--- src/rtl/rpm_setpoint_scheduler_pkg.sv ---
// ============================================================================
// rpm_setpoint_scheduler_pkg : shared widths and FSM encodings for the
// setpoint scheduler and the UART command decoder.   Rev 1.0
// ============================================================================
`default_nettype none

package rpm_setpoint_scheduler_pkg;

   localparam int DEF_DATA_WIDTH = 16;
   localparam int DEF_CHN_WIDTH  = 3;
   localparam int DEF_NUM_CHN    = 4;

   localparam int STATE_W = 2;
   localparam logic [STATE_W-1:0] ST_IDLE = 2'd0;
   localparam logic [STATE_W-1:0] ST_STEP = 2'd1;
   localparam logic [STATE_W-1:0] ST_PUSH = 2'd2;

endpackage

`default_nettype wire

--- src/rtl/rpm_slew_step.sv ---
// ============================================================================
// rpm_slew_step : moves a signed setpoint toward its target by at most one
// step; difference taken one bit wider so full-scale swings cannot wrap. Rev 1.0
// ============================================================================
`default_nettype none

module rpm_slew_step
   import rpm_setpoint_scheduler_pkg::*;
#(
   parameter int DATA_WIDTH = DEF_DATA_WIDTH
) (
   input  logic [DATA_WIDTH-1:0] target_i,
   input  logic [DATA_WIDTH-1:0] current_i,
   input  logic [DATA_WIDTH-1:0] step_i,
   output logic [DATA_WIDTH-1:0] next_o
);

   logic signed [DATA_WIDTH:0] w_tgt_x;
   logic signed [DATA_WIDTH:0] w_cur_x;
   logic signed [DATA_WIDTH:0] w_step_x;
   logic signed [DATA_WIDTH:0] w_diff;

   assign w_tgt_x  = $signed({target_i[DATA_WIDTH-1], target_i});
   assign w_cur_x  = $signed({current_i[DATA_WIDTH-1], current_i});
   assign w_step_x = $signed({1'b0, step_i});
   assign w_diff   = w_tgt_x - w_cur_x;

   // The step can only be applied when the target lies beyond it, so the
   // truncated sum always stays in range.
   always_comb begin
      next_o = target_i;
      if (w_diff > w_step_x) begin
         next_o = current_i + step_i;
      end else if (w_diff < -w_step_x) begin
         next_o = current_i - step_i;
      end
   end

endmodule

`default_nettype wire

--- src/rtl/rpm_setpoint_scheduler.sv ---
// ============================================================================
// rpm_setpoint_scheduler : latches per-channel RPM targets, slews setpoints on
// a fixed tick and streams them to the PID bank over valid/ready.   Rev 1.0
// ============================================================================
`default_nettype none

module rpm_setpoint_scheduler
   import rpm_setpoint_scheduler_pkg::*;
#(
   parameter int DATA_WIDTH = DEF_DATA_WIDTH,
   parameter int NUM_CHN    = DEF_NUM_CHN,
   parameter int CHN_WIDTH  = DEF_CHN_WIDTH,
   parameter int TICK_DIV   = 50000,
   parameter int RAMP_STEP  = 50
) (
   input  logic                  clk,
   input  logic                  rstn,
   input  logic                  tr_valid_i,
   input  logic [CHN_WIDTH-1:0]  tr_chn_i,
   input  logic [DATA_WIDTH-1:0] tr_data_i,
   output logic                  sp_valid_o,
   output logic [CHN_WIDTH-1:0]  sp_chn_o,
   output logic [DATA_WIDTH-1:0] sp_data_o,
   input  logic                  sp_ready_i,
   output logic [NUM_CHN-1:0]    ramp_done_o,
   output logic                  chn_err_o,
   output logic                  overrun_o
);

   localparam int                    CNT_W    = $clog2(TICK_DIV);
   localparam logic [CNT_W-1:0]      CNT_LAST = CNT_W'(TICK_DIV - 1);
   localparam logic [DATA_WIDTH-1:0] STEP_C   = DATA_WIDTH'(RAMP_STEP);
   localparam logic [CHN_WIDTH-1:0]  IDX_LAST = CHN_WIDTH'(NUM_CHN - 1);

   logic [CNT_W-1:0]      cnt_q;
   logic                  w_tick;

   logic [STATE_W-1:0]    state_q;
   logic [STATE_W-1:0]    state_d;
   logic [CHN_WIDTH-1:0]  idx_q;
   logic [CHN_WIDTH-1:0]  idx_d;
   logic                  pending_q;
   logic                  pending_d;
   logic                  overrun_q;
   logic                  overrun_d;

   logic [DATA_WIDTH-1:0] tgt_q [NUM_CHN];
   logic [DATA_WIDTH-1:0] sp_q  [NUM_CHN];
   logic [CHN_WIDTH-1:0]  sp_chn_q;
   logic [DATA_WIDTH-1:0] sp_data_q;
   logic                  chn_err_q;

   logic [DATA_WIDTH-1:0] w_tgt_sel;
   logic [DATA_WIDTH-1:0] w_sp_sel;
   logic [DATA_WIDTH-1:0] w_sp_next;
   logic                  w_chn_bad;

   assign w_tick    = (cnt_q == CNT_LAST);
   assign w_chn_bad = (32'(tr_chn_i) >= NUM_CHN);

   always_ff @(posedge clk or negedge rstn) begin
      if (!rstn) begin
         cnt_q <= '0;
      end else if (w_tick) begin
         cnt_q <= '0;
      end else begin
         cnt_q <= cnt_q + CNT_W'(1);
      end
   end

   always_ff @(posedge clk or negedge rstn) begin
      if (!rstn) begin
         state_q   <= ST_IDLE;
         idx_q     <= '0;
         pending_q <= 1'b0;
         overrun_q <= 1'b0;
      end else begin
         state_q   <= state_d;
         idx_q     <= idx_d;
         pending_q <= pending_d;
         overrun_q <= overrun_d;
      end
   end

   always_comb begin
      state_d   = state_q;
      idx_d     = idx_q;
      pending_d = pending_q;
      overrun_d = overrun_q;
      case (state_q)
         ST_IDLE: begin
            if (w_tick || pending_q) begin
               pending_d = 1'b0;
               idx_d     = '0;
               state_d   = ST_STEP;
            end
         end
         ST_STEP: begin
            state_d = ST_PUSH;
         end
         ST_PUSH: begin
            if (sp_ready_i) begin
               if (idx_q == IDX_LAST) begin
                  state_d = ST_IDLE;
               end else begin
                  idx_d   = idx_q + CHN_WIDTH'(1);
                  state_d = ST_STEP;
               end
            end
         end
         default: begin
            state_d = ST_IDLE;
         end
      endcase
      // A tick that cannot start a sweep is remembered once and flagged.
      if (w_tick && (state_q != ST_IDLE)) begin
         pending_d = 1'b1;
         overrun_d = 1'b1;
      end
   end

   always_comb begin
      sp_valid_o = (state_q == ST_PUSH);
   end

   always_comb begin
      w_tgt_sel = '0;
      w_sp_sel  = '0;
      for (int n = 0; n < NUM_CHN; n++) begin
         if (idx_q == CHN_WIDTH'(n)) begin
            w_tgt_sel = tgt_q[n];
            w_sp_sel  = sp_q[n];
         end
      end
   end

   rpm_slew_step #(
      .DATA_WIDTH (DATA_WIDTH)
   ) u_slew (
      .target_i  (w_tgt_sel),
      .current_i (w_sp_sel),
      .step_i    (STEP_C),
      .next_o    (w_sp_next)
   );

   // STEP samples the registered target, so a write landing on the same
   // edge only takes effect from the following tick.
   always_ff @(posedge clk or negedge rstn) begin
      if (!rstn) begin
         for (int n = 0; n < NUM_CHN; n++) begin
            tgt_q[n] <= '0;
            sp_q[n]  <= '0;
         end
      end else begin
         for (int n = 0; n < NUM_CHN; n++) begin
            if (tr_valid_i && (tr_chn_i == CHN_WIDTH'(n))) begin
               tgt_q[n] <= tr_data_i;
            end
            if ((state_q == ST_STEP) && (idx_q == CHN_WIDTH'(n))) begin
               sp_q[n] <= w_sp_next;
            end
         end
      end
   end

   always_ff @(posedge clk or negedge rstn) begin
      if (!rstn) begin
         sp_chn_q  <= '0;
         sp_data_q <= '0;
         chn_err_q <= 1'b0;
      end else begin
         chn_err_q <= tr_valid_i && w_chn_bad;
         if (state_q == ST_STEP) begin
            sp_chn_q  <= idx_q;
            sp_data_q <= w_sp_next;
         end
      end
   end

   assign sp_chn_o  = sp_chn_q;
   assign sp_data_o = sp_data_q;
   assign chn_err_o = chn_err_q;
   assign overrun_o = overrun_q;

   generate
      for (genvar g = 0; g < NUM_CHN; g++) begin : g_done
         assign ramp_done_o[g] = (sp_q[g] == tgt_q[g]);
      end
   endgenerate

endmodule

`default_nettype wire

--- config.mk ---
export PLATFORM = ihp-sg13g2
export DESIGN_NAME = rpm_setpoint_scheduler
export DESIGN_NICKNAME = d
export VERILOG_FILES = /design/src/rtl/rpm_setpoint_scheduler_pkg.sv /design/src/rtl/rpm_slew_step.sv /design/src/rtl/rpm_setpoint_scheduler.sv
export SDC_FILE = /design/constraint.sdc
export NUM_CORES = 1
export LEC_CHECK = 0
export BUFFER_PORTS_ARGS = -buffer_cell sg13g2_buf_2
export CAP_MARGIN = 20
export CORE_MARGIN = 20
export CORE_UTILIZATION = 55
export CTS_CLUSTER_SIZE = 7
export DETAILED_ROUTE_END_ITERATION = 7
export GPL_ROUTABILITY_DRIVEN = 0
export PLACE_DENSITY_LB_ADDON = 0.1
export REMOVE_ABC_BUFFERS = 1
export SLEW_MARGIN = 0
export SYNTH_ARGS = -nofsm -noshare
export SYNTH_HDL_FRONTEND = slang
export SYNTH_SLANG_ARGS = --single-unit
--- constraint.sdc ---
create_clock -name clk -period 2.65 [get_ports clk]
set_clock_uncertainty 0.2 [all_clocks]
set_input_delay 0.6625 -clock clk [delete_from_list [all_inputs] [get_ports clk]]
set_output_delay 0.6625 -clock clk [all_outputs]
set_load 0.01 [all_outputs]
==> Yosys cells after proc, flatten, opt, wreduce, memory -nomap -nowiden <==
Cells that the tools add are included.
{ "word_totals": {"inputBits": 23, "wordCells": 83, "out_inout_bits": 26, "ff_bits": 171} }
{ "classes": {"n_mux": 22, "eq_ne": 16, "n_reduce_logical": 21, "add_sub_neg": 5, "n_lt_le_gt_ge": 3} }
{ "op_table": {"columns": ["cell", "count"], "rows": [
  ["$mux 16", 11],
  ["$eq 16x16->1", 4],
  ["$gt 17x7->1 const B", 1],
  ["$lt 17x7->1 const B", 1],
  ["$sub 16x16->17", 1],
  ["$add 16x1->16 const B", 1],
  ["$add 16x6->16 const B", 1],
  ["$eq 16x16->1 const B", 1],
  ["$sub 16x6->16 const B", 1],
  ["$eq 3x2->1 const B", 4],
  ["$logic_and 1x1->1", 10],
  ["$mux 3", 3],
  ["$reduce_bool 2->1", 4],
  ["$eq 3x1->1 const B", 2],
  ["$logic_not 3->1", 2],
  ["$pmux 2 s3", 1],
  ["$pmux 3 s2", 1],
  ["$mux 1", 4],
  ["$mux 2", 2],
  ["$ne 2x2->1 const B", 2],
  ["$reduce_and 2->1", 2],
  ["$reduce_and 4->1", 1],
  ["$add 3x1->3 const B", 1],
  ["$ge 3x3->1 const B", 1],
  ["other kinds (5)", 5]
]} }

==> Longest topological paths before layout <==
Gate-level depths: netlist of run 1.
{ "depth": {"depth_word": 9, "ltp_mapped": 23, "mapped_depth_nobuf": 14} }

==> Hierarchy <==
A second synthesis of run 1 with hierarchy kept.
{ "unflattened": {"hier_cells": 1335, "hier_area_um2": 21421.7} }
{ "modules_own_cells": {"columns": ["mod", "cells_per_inst", "seq_area_each_um2", "instances", "area_each_um2"], "rows": [
  ["rpm_setpoint_scheduler", 632, 8377.1, 1, 14365.8],
  ["rpm_slew_step", 703, 0.0, 1, 7055.9]
]} }

==> Worst setup path before layout of run 1 <==
No wires, ideal clock.
{ "synth_path": {"path_type": "reg-to-reg", "from": "register idx_q[0]", "to": "register sp_data_q[7] (netlist: sp_data_o[7])", "slack_ns": -0.217, "required_ns": 2.328, "arrival_ns": 2.544, "path_stages_with_launch": 22, "cell_sequence": "dfrbpq_1 buf_8 buf_4 buf_8 buf_8 mux2_1 nand2b_1 a221oi_1 nor3_1 xnor2_1 nand3_1 a22oi_1 nand3_1 or4_1 nor3_2 buf_8 nor2_2 buf_8 buf_16 a221oi_1 o21ai_1 mux2_1"} }
{ "synth_between": {"elab_chain_len": 9, "word_cells_on_any_way": 19} }
{ "synth_rtl": {"columns": ["item", "line", "rtl"], "rows": [
  ["start, declared", "rpm_setpoint_scheduler.sv:40", "logic [CHN_WIDTH-1:0] idx_q;"],
  ["start signal, assigned", "rpm_setpoint_scheduler.sv:79", "idx_q <= idx_d;"],
  ["$logic_not 3->1", "rpm_setpoint_scheduler.sv:130", "if (idx_q == CHN_WIDTH'(n)) begin"],
  ["$mux 16 (4 in series)", "rpm_setpoint_scheduler.sv:130", null],
  ["$sub 16x16->17", "rpm_slew_step.sv:26", "assign w_diff = w_tgt_x - w_cur_x;"],
  ["$lt 17x7->1", "rpm_slew_step.sv:34", "end else if (w_diff < -w_step_x) begin"],
  ["$mux 16", "rpm_slew_step.sv:34", null],
  ["$mux 16 (*)", "rpm_slew_step.sv:32", "if (w_diff > w_step_x) begin"],
  ["end signal, assigned", "rpm_setpoint_scheduler.sv:175", "sp_data_q <= w_sp_next;"],
  ["end, declared", "rpm_setpoint_scheduler.sv:50", "logic [DATA_WIDTH-1:0] sp_data_q;"]
]} }
Mark *: on every way between the ends. The rest lies on a longest branch, timed or not.
A chain may end at the register's enable or synchronous reset.

==> Worst setup path after layout of run 1 <==
{ "layout_path": {"from": "register idx_q[1]", "to": "register sp_q[41] in the netlist's numbering"} }
{ "layout_between": {"elab_chain_len": 9, "word_cells_on_any_way": 20} }
{ "layout_rtl": {"columns": ["item", "line", "rtl"], "rows": [
  ["$logic_not 3->1", "rpm_setpoint_scheduler.sv:130", null],
  ["$mux 16 (4 in series)", "rpm_setpoint_scheduler.sv:130", null],
  ["$sub 16x16->17", "rpm_slew_step.sv:26", null],
  ["$lt 17x7->1", "rpm_slew_step.sv:34", null],
  ["$mux 16", "rpm_slew_step.sv:34", null],
  ["$mux 16", "rpm_slew_step.sv:32", null],
  ["end signal, assigned by index", "rpm_setpoint_scheduler.sv:160", "sp_q[n] <= w_sp_next;"],
  ["end, declared", "rpm_setpoint_scheduler.sv:48", "logic [DATA_WIDTH-1:0] sp_q [NUM_CHN];"]
]} }
Parallel ways exist; a longest one is shown, timed or not.

==> run_results.csv, run 1 <==
group,metric,value,unit
global_route,grt_pass1_vias,9522,
route,drt-metal2-wl,21900,microns
die,core_area,33900,sq um
cts,htreeDepth,5,
logic_synthesis,ys.flop_type,"dfrbpq_1",
global_route,grt_util_all_layers,0.112,
run_status,violations,"fanout limit, setup timing",
die,die-area,51600,sq um
route,via_count,9452,
cells_and_area,syn2layout_area_growth,26.3,%
timing,whs,0.0795,ns
power_and_ir_drop,peakVddDrop,5.27,mV
die,die_w,227,microns
cts,cts_sinks,171,
cells_and_area,antenna_cells,0,
worst_setup_path,worstSetupStartpointType,"register",
power_and_ir_drop,power,7210,uW
worst_setup_path,crit_buf_inv,9,
worst_setup_path,r2r_start,"idx_q[1]",
hold_path,hold_depth,2,
logic_synthesis,syn_avg_cell_area,17.7,sq um
cts,clk_pin_slew,0.03,ns
route,metal4_length,1630,microns
die,nWellTaps,0,
hold_path,hold_start,"sp_data_o[14]",
route,firstDrtPassIters,5,
worst_setup_path,crit_start,"idx_q[1]",
logic_synthesis,syn_inst,1087,
worst_setup_path,arrival,3.19,ns
place,numPortBuffers,48,
cells_and_area,finalNetCount,1555,
global_route,overflow,0,
route,drtAntennaViolNets,0,
worst_setup_path,critical_path.max_stage_delay,0.26,ns
worst_setup_path,worst_setup_path_end_kind,"register",
run,maxCapViolCount,0,
timing,tightest_slew,0.618,ns
cts,clk_latency,0.38,ns
place,dpl_worst_slack,-0.518,ns
worst_setup_path,cp_top_family,"buffers and inverters",
worst_setup_path,worstSetupPathType,"register to register",
worst_setup_path,critPathSlowestCell,"mux4_1",
die,start_util,0.568,
place,place_hpwl,34800,microns
die,die_y,227,microns
worst_setup_path,crit_required,2.71,ns
timing,slew_headroom,0.754,
logic_synthesis,synth_seq_area_share,0.435,
timing,setup_viol,80,
timing,rsz0062_at_grt,"true",
worst_setup_path,worstPathCellList,"buf_8 -> buf_2 -> mux4_1 -> nand2b_1 -> a21oi_1 -> nor2_1 -> and2_1 -> a221oi_1 -> buf_2 -> buf_2 -> a21o_2 -> a21o_1 -> nand4_1 -> a21oi_1 -> o21ai_1 -> buf_2 -> buf_8 -> buf_1 -> buf_1 -> or3_1 -> o21ai_1 -> buf_2 -> mux2_1",
route,vias_per_cell,6.13,
cells_and_area,drive_gt1_frac,0.145,
worst_setup_path,cp.depth,23,
timing,fin_crit,3.12,ns
cts,clk_path_buf_depth,3,
worst_setup_path,path_common_cell,"buf_2",
timing,setup_ws,-0.475,ns
cells_and_area,utilization,0.718,
logic_synthesis,yosys_warnings,1,
route,wl_metal3,20200,microns
power_and_ir_drop,power.density,297,nW/um^2
cts,cts_buffers,49,
global_route,antenna_found_initial,0,
route,drt_iter0_markers,406,
logic_synthesis,synth.distinct_cells,35,
global_route,grt_max_degree,17,
global_route,grt_pass1_wl,65800,microns
route,post-route-drc-count,0,
timing,drv_fanout,1,
timing,min_period_over_period,1.18,
power_and_ir_drop,p_leak,0.768,uW
die,rows,48,
timing,timing.fmax,320,MHz
worst_setup_path,crit_fanout,7,
timing,slew_viol_final,0,
die,io_pins,49,
logic_synthesis,netlist_area,19300,sq um
worst_setup_path,reg2reg_depth,23,
hold_path,hold_path.class,"register to register",
timing,hold_violations,0,
run_status,status,"finished with violations",
route,routed_wl,43700,microns
route,routedWlPerCell,28.4,microns
logic_synthesis,ys_ff_latch,171,
cts,cts_root_buf,"buf_8",
cts,cts_tree,"done",
area by class of cell:
class	instances	area, sq um
Multi-Input combinational cell	806	10000
Fill cell	1596	9560
Sequential cell	171	8380
Timing Repair Buffer	477	4170
Clock buffer	49	1500
Inverter	27	149
Clock inverter	11	59.9
worst min-delay path: cells and delay by family (launching register included):
family	cells	cell delay, ns
DFF	1	0.17
AOI/OAI and AO/OA	1	0.04
and+or+nand+nor	1	0.03
flip-flops by register name (all words and copies together) (netlist names):
signal / cells
sp_data_o: 16
state_q: 2
idx_q: 3
sp_chn_o: 3
tgt_q: 64
sp_q: 64
overrun_o: 1
cnt_q: 16
pending_q: 1
chn_err_o: 1
final timing paths:
path,end,slack [ns]
setup / recovery,sp_q[41],-0.47
hold / removal,sp_data_o[14],0.08
setup reg to reg,sp_q[41],-0.47
hold reg to reg,sp_data_o[14],0.08
max in group asynchronous,sp_data_o[7],1.24
min in group asynchronous,sp_q[29],0.46
cell usage after synthesis, types with 21 or more instances:
cell type / instances / area, sq um
xnor2_1: 66 / 958
xor2_1: 26 / 377
nor3_1: 26 / 236
o21ai_1: 74 / 671
a221oi_1: 21 / 305
nand4_1: 23 / 250
a21oi_1: 41 / 372
mux2_1: 117 / 2120
dfrbpq_1: 171 / 8380
mux4_1: 31 / 1180
inv_1: 27 / 147
nor2_1: 91 / 660
and2_1: 36 / 327
buf_1: 56 / 406
nand2b_1: 25 / 227
nand2_1: 103 / 748
metrics by stage:
step / setup TNS [ns] / area, sq um / std cells
after floorplan: -162.15 / 18400 / 1004
after global placement: -30.93 / 22100 / 1451
after detailed placement: -35.55 / 22100 / 1451
after CTS: -27.57 / 24000 / 1525
after global routing: -47.48 / 24300 / 1541
final: -31.19 / 24300 / 1541
report_power, final:
part / switching, uW / total [uW] / internal [uW]
clock network: 881 / 2690 / 1800
logic: 331 / 691 / 359
registers: 89.1 / 3830 / 3740
placed cells by master (no fill, tap or decap), drive strengths merged, types with 17 or more instances in the layout:
cell type / count
mux2: 117
nand2b: 25
mux4: 31
xnor2: 66
nor3: 30
xor2: 26
o21ai: 74
nor2b: 17
nor2: 92
inv: 38
dfrbpq: 171
nand2: 103
and2: 36
a22oi: 20
a21o: 20
nand4: 23
buf: 526
a221oi: 21
a21oi: 42
repair_timing:
item | CTS | global route
setup buffers | 14 | 18
endpoints found under the setup margin | 80 | 80
hold buffers | 0 | 0
pin swaps | 24 | 47
gates resized for setup | 43 | 28
per-layer routing:
metal	share of wire	GRT usage	vias to the layer above
Metal1	-	-	4898
Metal2	0.50	0.263	4338
Metal3	0.46	0.188	214
Metal4	0.037	0.00514	2
Metal5	0.000069	0	-
logic make-up (layout without fill, tap and decap cells):
group           count (synthesis)  count (layout)  synth area share
simple gates                  389             389             0.175
compound gates                177             177            0.0953
mux                           148             148             0.172
buf+inv                       110             564            0.0539
flops                         171             171             0.435
xor+xnor                       92              92            0.0693
(Power assumes the default switching activity.)
==> inputs of run 2 (changes only) <==
--- a/config.mk
+++ b/config.mk
@@ -5,12 +5,11 @@
 export SDC_FILE = /design/constraint.sdc
 export NUM_CORES = 1
 export LEC_CHECK = 0
-export BUFFER_PORTS_ARGS = -buffer_cell sg13g2_buf_2
 export CAP_MARGIN = 20
-export CORE_MARGIN = 20
-export CORE_UTILIZATION = 55
+export CORE_UTILIZATION = 31
 export CTS_CLUSTER_SIZE = 7
 export DETAILED_ROUTE_END_ITERATION = 7
+export DONT_BUFFER_PORTS = 1
 export GPL_ROUTABILITY_DRIVEN = 0
 export PLACE_DENSITY_LB_ADDON = 0.1
 export REMOVE_ABC_BUFFERS = 1
==> run 2 against run 1 <==
- the run still ends with fanout limit, setup timing unresolved
- count of clock-buffer cells in the layout unchanged
- via count decreased by 3.0%
- combinational power decreased by 5.1%
- register-to-register slack got worse by 0.07 ns
- sequential share of layout area increased by 0.41 points
- routed wire length increased by 16%
- final area decreased by 1.1%
- critical path depth increased by 1
- sequential cell count unchanged
- cell count decreased by 2.6%
- critical endpoint is now sp_q[26]
- largest power group unchanged
- highest routed layer is now Metal4
==> run_results.csv, run 2 (synthesis results as in run 1) <==
group,metric,value,unit
worst_setup_path,reg2reg_depth,24,
worst_setup_path,worstSetupPathType,"register to register",
global_route,overflow,0,
place,place_hpwl,39800,microns
die,nWellTaps,0,
worst_setup_path,cp.depth,24,
worst_setup_path,worst_setup_path_end_kind,"register",
cells_and_area,top_regs,"sp_q (64), tgt_q (64)",
die,die_y,284,microns
route,routed_wl,50600,microns
route,post-route-drc-count,0,
die,rows,65,
route,drt_iter0_markers,444,
cells_and_area,most-common-layout-cells,"buf_1 (350), dfrbpq_1 (168), mux2_1 (116), nand2_1 (103), nor2_1 (89)",
cts,hold_buffers,0,
die,io_pins,49,
cells_and_area,design_area,24000,sq um
global_route,grt_pass1_vias,9763,
run,maxCapViolCount,0,
place,placed_area,21900,sq um
cells_and_area,syn2layout_area_growth,24.8,%
timing,slew_headroom,0.774,
worst_setup_path,crit_end,"sp_q[26]",
cts,cts_root_buf,"buf_8",
run_status,status,"finished with violations",
cts,clk_pin_slew,0.03,ns
global_route,grt_pass1_wl,74300,microns
timing,timing.fmax,313,MHz
cts,htreeDepth,5,
global_route,grt_util_all_layers,0.0834,
cells_and_area,antenna_cells,0,
worst_setup_path,crit_fanout,7,
power_and_ir_drop,p_leak,2.46,uW
route,firstDrtPassIters,5,
cts,clk_path_buf_depth,3,
die,core_area,61100,sq um
cts,cts_sinks,171,
worst_setup_path,worstPathCellList,"buf_8 -> buf_1 -> buf_4 -> mux2_1 -> nand4_1 -> nand4_1 -> buf_4 -> nor2_1 -> and2_1 -> a221oi_1 -> buf_8 -> buf_1 -> buf_1 -> a221oi_1 -> a21o_1 -> nand4_1 -> a21oi_1 -> o21ai_1 -> buf_1 -> buf_8 -> a221oi_1 -> o21ai_1 -> buf_8 -> mux2_1",
timing,setup_ws,-0.543,ns
worst_setup_path,critical_path.max_stage_delay,0.20,ns
cts,cts_tree,"done",
timing,drv_fanout,1,
worst_setup_path,r2r-end,"sp_q[26]",
timing,hold_violations,0,
timing,fin_crit,3.19,ns
die,die_w,284,microns
worst_setup_path,worstSetupStartpointType,"register",
worst_setup_path,crit_buf_inv,10,
worst_setup_path,crit_start,"idx_q[0]",
run_status,violations,"fanout limit, setup timing",
power_and_ir_drop,peakVddDrop,4.47,mV
cells_and_area,utilization,0.393,
route,via_count,9169,
route,vias_per_cell,6.11,
worst_setup_path,arrival,3.27,ns
timing,min_period_over_period,1.20,
worst_setup_path,crit_required,2.73,ns
route,drtAntennaViolNets,0,
global_route,grt_max_degree,172,
cells_and_area,final_common_cell,"buf_1",
timing,rsz0062_at_grt,"true",
timing,tightest_slew,0.567,ns
die,die-area,80800,sq um
cts,clk_latency,0.40,ns
die,start_util,0.315,
hold_path,hold_path.class,"register to register",
cells_and_area,drive_gt1_frac,0.119,
cells_and_area,finalNetCount,1515,
route,routedWlPerCell,33.7,microns
place,numPortBuffers,0,
worst_setup_path,critPathSlowestCell,"dfrbpq_2",
worst_setup_path,r2r_start,"idx_q[0]",
worst_setup_path,cp_top_family,"buffers and inverters",
cts,cts_buffers,49,
power_and_ir_drop,power.density,300,nW/um^2
worst_setup_path,r2r_slack,-0.54,ns
timing,slew_viol_final,0,
timing,whs,0.0780,ns
timing,setup_viol,80,
global_route,antenna_found_initial,0,
## run 2: cell types whose count changed in the layout (fill, tap and decap cells not counted), moves of 2 or more
| cell | delta |
|---|---|
| mux2_1 | +2 |
| buf_2 | -43 |
| and4_1 | +2 |
| nor2_2 | -3 |
| nor4_2 | +2 |
| buf_1 | -5 |
| nor2_1 | +3 |
| nor4_1 | -2 |
| buf_8 | +8 |
| and4_2 | -2 |
| mux2_2 | -2 |
## run 2: power breakdown
part           switching (uW)  internal (uW)
clock                     912           1810
sequential               86.3           3740
combinational             310            346
total                    1310           5900
## run 2: area by class of cell
class / count / area (sq um)
sequential: 171 / 8380
timing repair buffer: 437 / 3910
clock inverter: 11 / 59.9
inverter: 27 / 147
clock buffer: 49 / 1500
multi-input combinational: 806 / 10000
fill: 3831 / 37100
## run 2: how the worst min path moves through the flow
| stage | from | to | slack [ns] | depth (start not counted) |
|---|---|---|---|---|
| final | cnt_q[3] | cnt_q[3] | 0.08 | 1 |
| after global routing | sp_ready_i | state_q[1] | 0.03 | 1 |
| after CTS | cnt_q[3] | cnt_q[3] | 0.08 | 1 |
| after detailed placement | cnt_q[0] | cnt_q[0] | 0.08 | 1 |
| after global placement | cnt_q[3] | cnt_q[3] | 0.07 | 1 |
| after floorplan | cnt_q[0] | cnt_q[0] | 0.06 | 1 |
## run 2: through the flow
| step | cells | power (uW) | setup TNS [ns] | worst slack, ns |
|---|---|---|---|---|
| 5_1_grt | 1501 | 7460 | -60.45 | -0.847 |
| 6_report | 1501 | 7210 | -37.29 | -0.543 |
| 3_3_place_gp | 1406 | 4520 | -51.20 | -0.712 |
| 2_1_floorplan | 1004 | 4200 | -162.15 | -2.18 |
| 4_1_cts | 1498 | 7240 | -38.79 | -0.555 |
| 3_5_place_dp | 1406 | 4510 | -49.61 | -0.701 |
## run 2: worst register-to-register path, stage delays in order, from the launching register on
cell	delay [ns]
dfrbpq_2	0.20
buf_8	0.09
buf_1	0.08
buf_4	0.13
mux2_1	0.17
nand4_1	0.05
nand4_1	0.12
buf_4	0.11
nor2_1	0.08
and2_1	0.10
a221oi_1	0.12
buf_8	0.12
buf_1	0.07
buf_1	0.07
a221oi_1	0.14
a21o_1	0.11
nand4_1	0.13
a21oi_1	0.11
o21ai_1	0.08
buf_1	0.15
buf_8	0.12
a221oi_1	0.15
o21ai_1	0.14
buf_8	0.12
mux2_1	0.11
## run 2: what timing repair did
item                       CTS  global route
setup buffers               36             7
pin swaps                   42            26
setup endpoints to repair   80            83
resized for setup           37            14
gates cloned                 0             0
## run 2: per-layer routing
| metal | track usage | routed length, microns |
|---|---|---|
| Metal2 | 0.190 | 25300 |
| Metal3 | 0.145 | 24200 |
| Metal4 | 0.00298 | 1030 |
| Metal5 | 0 | 0 |
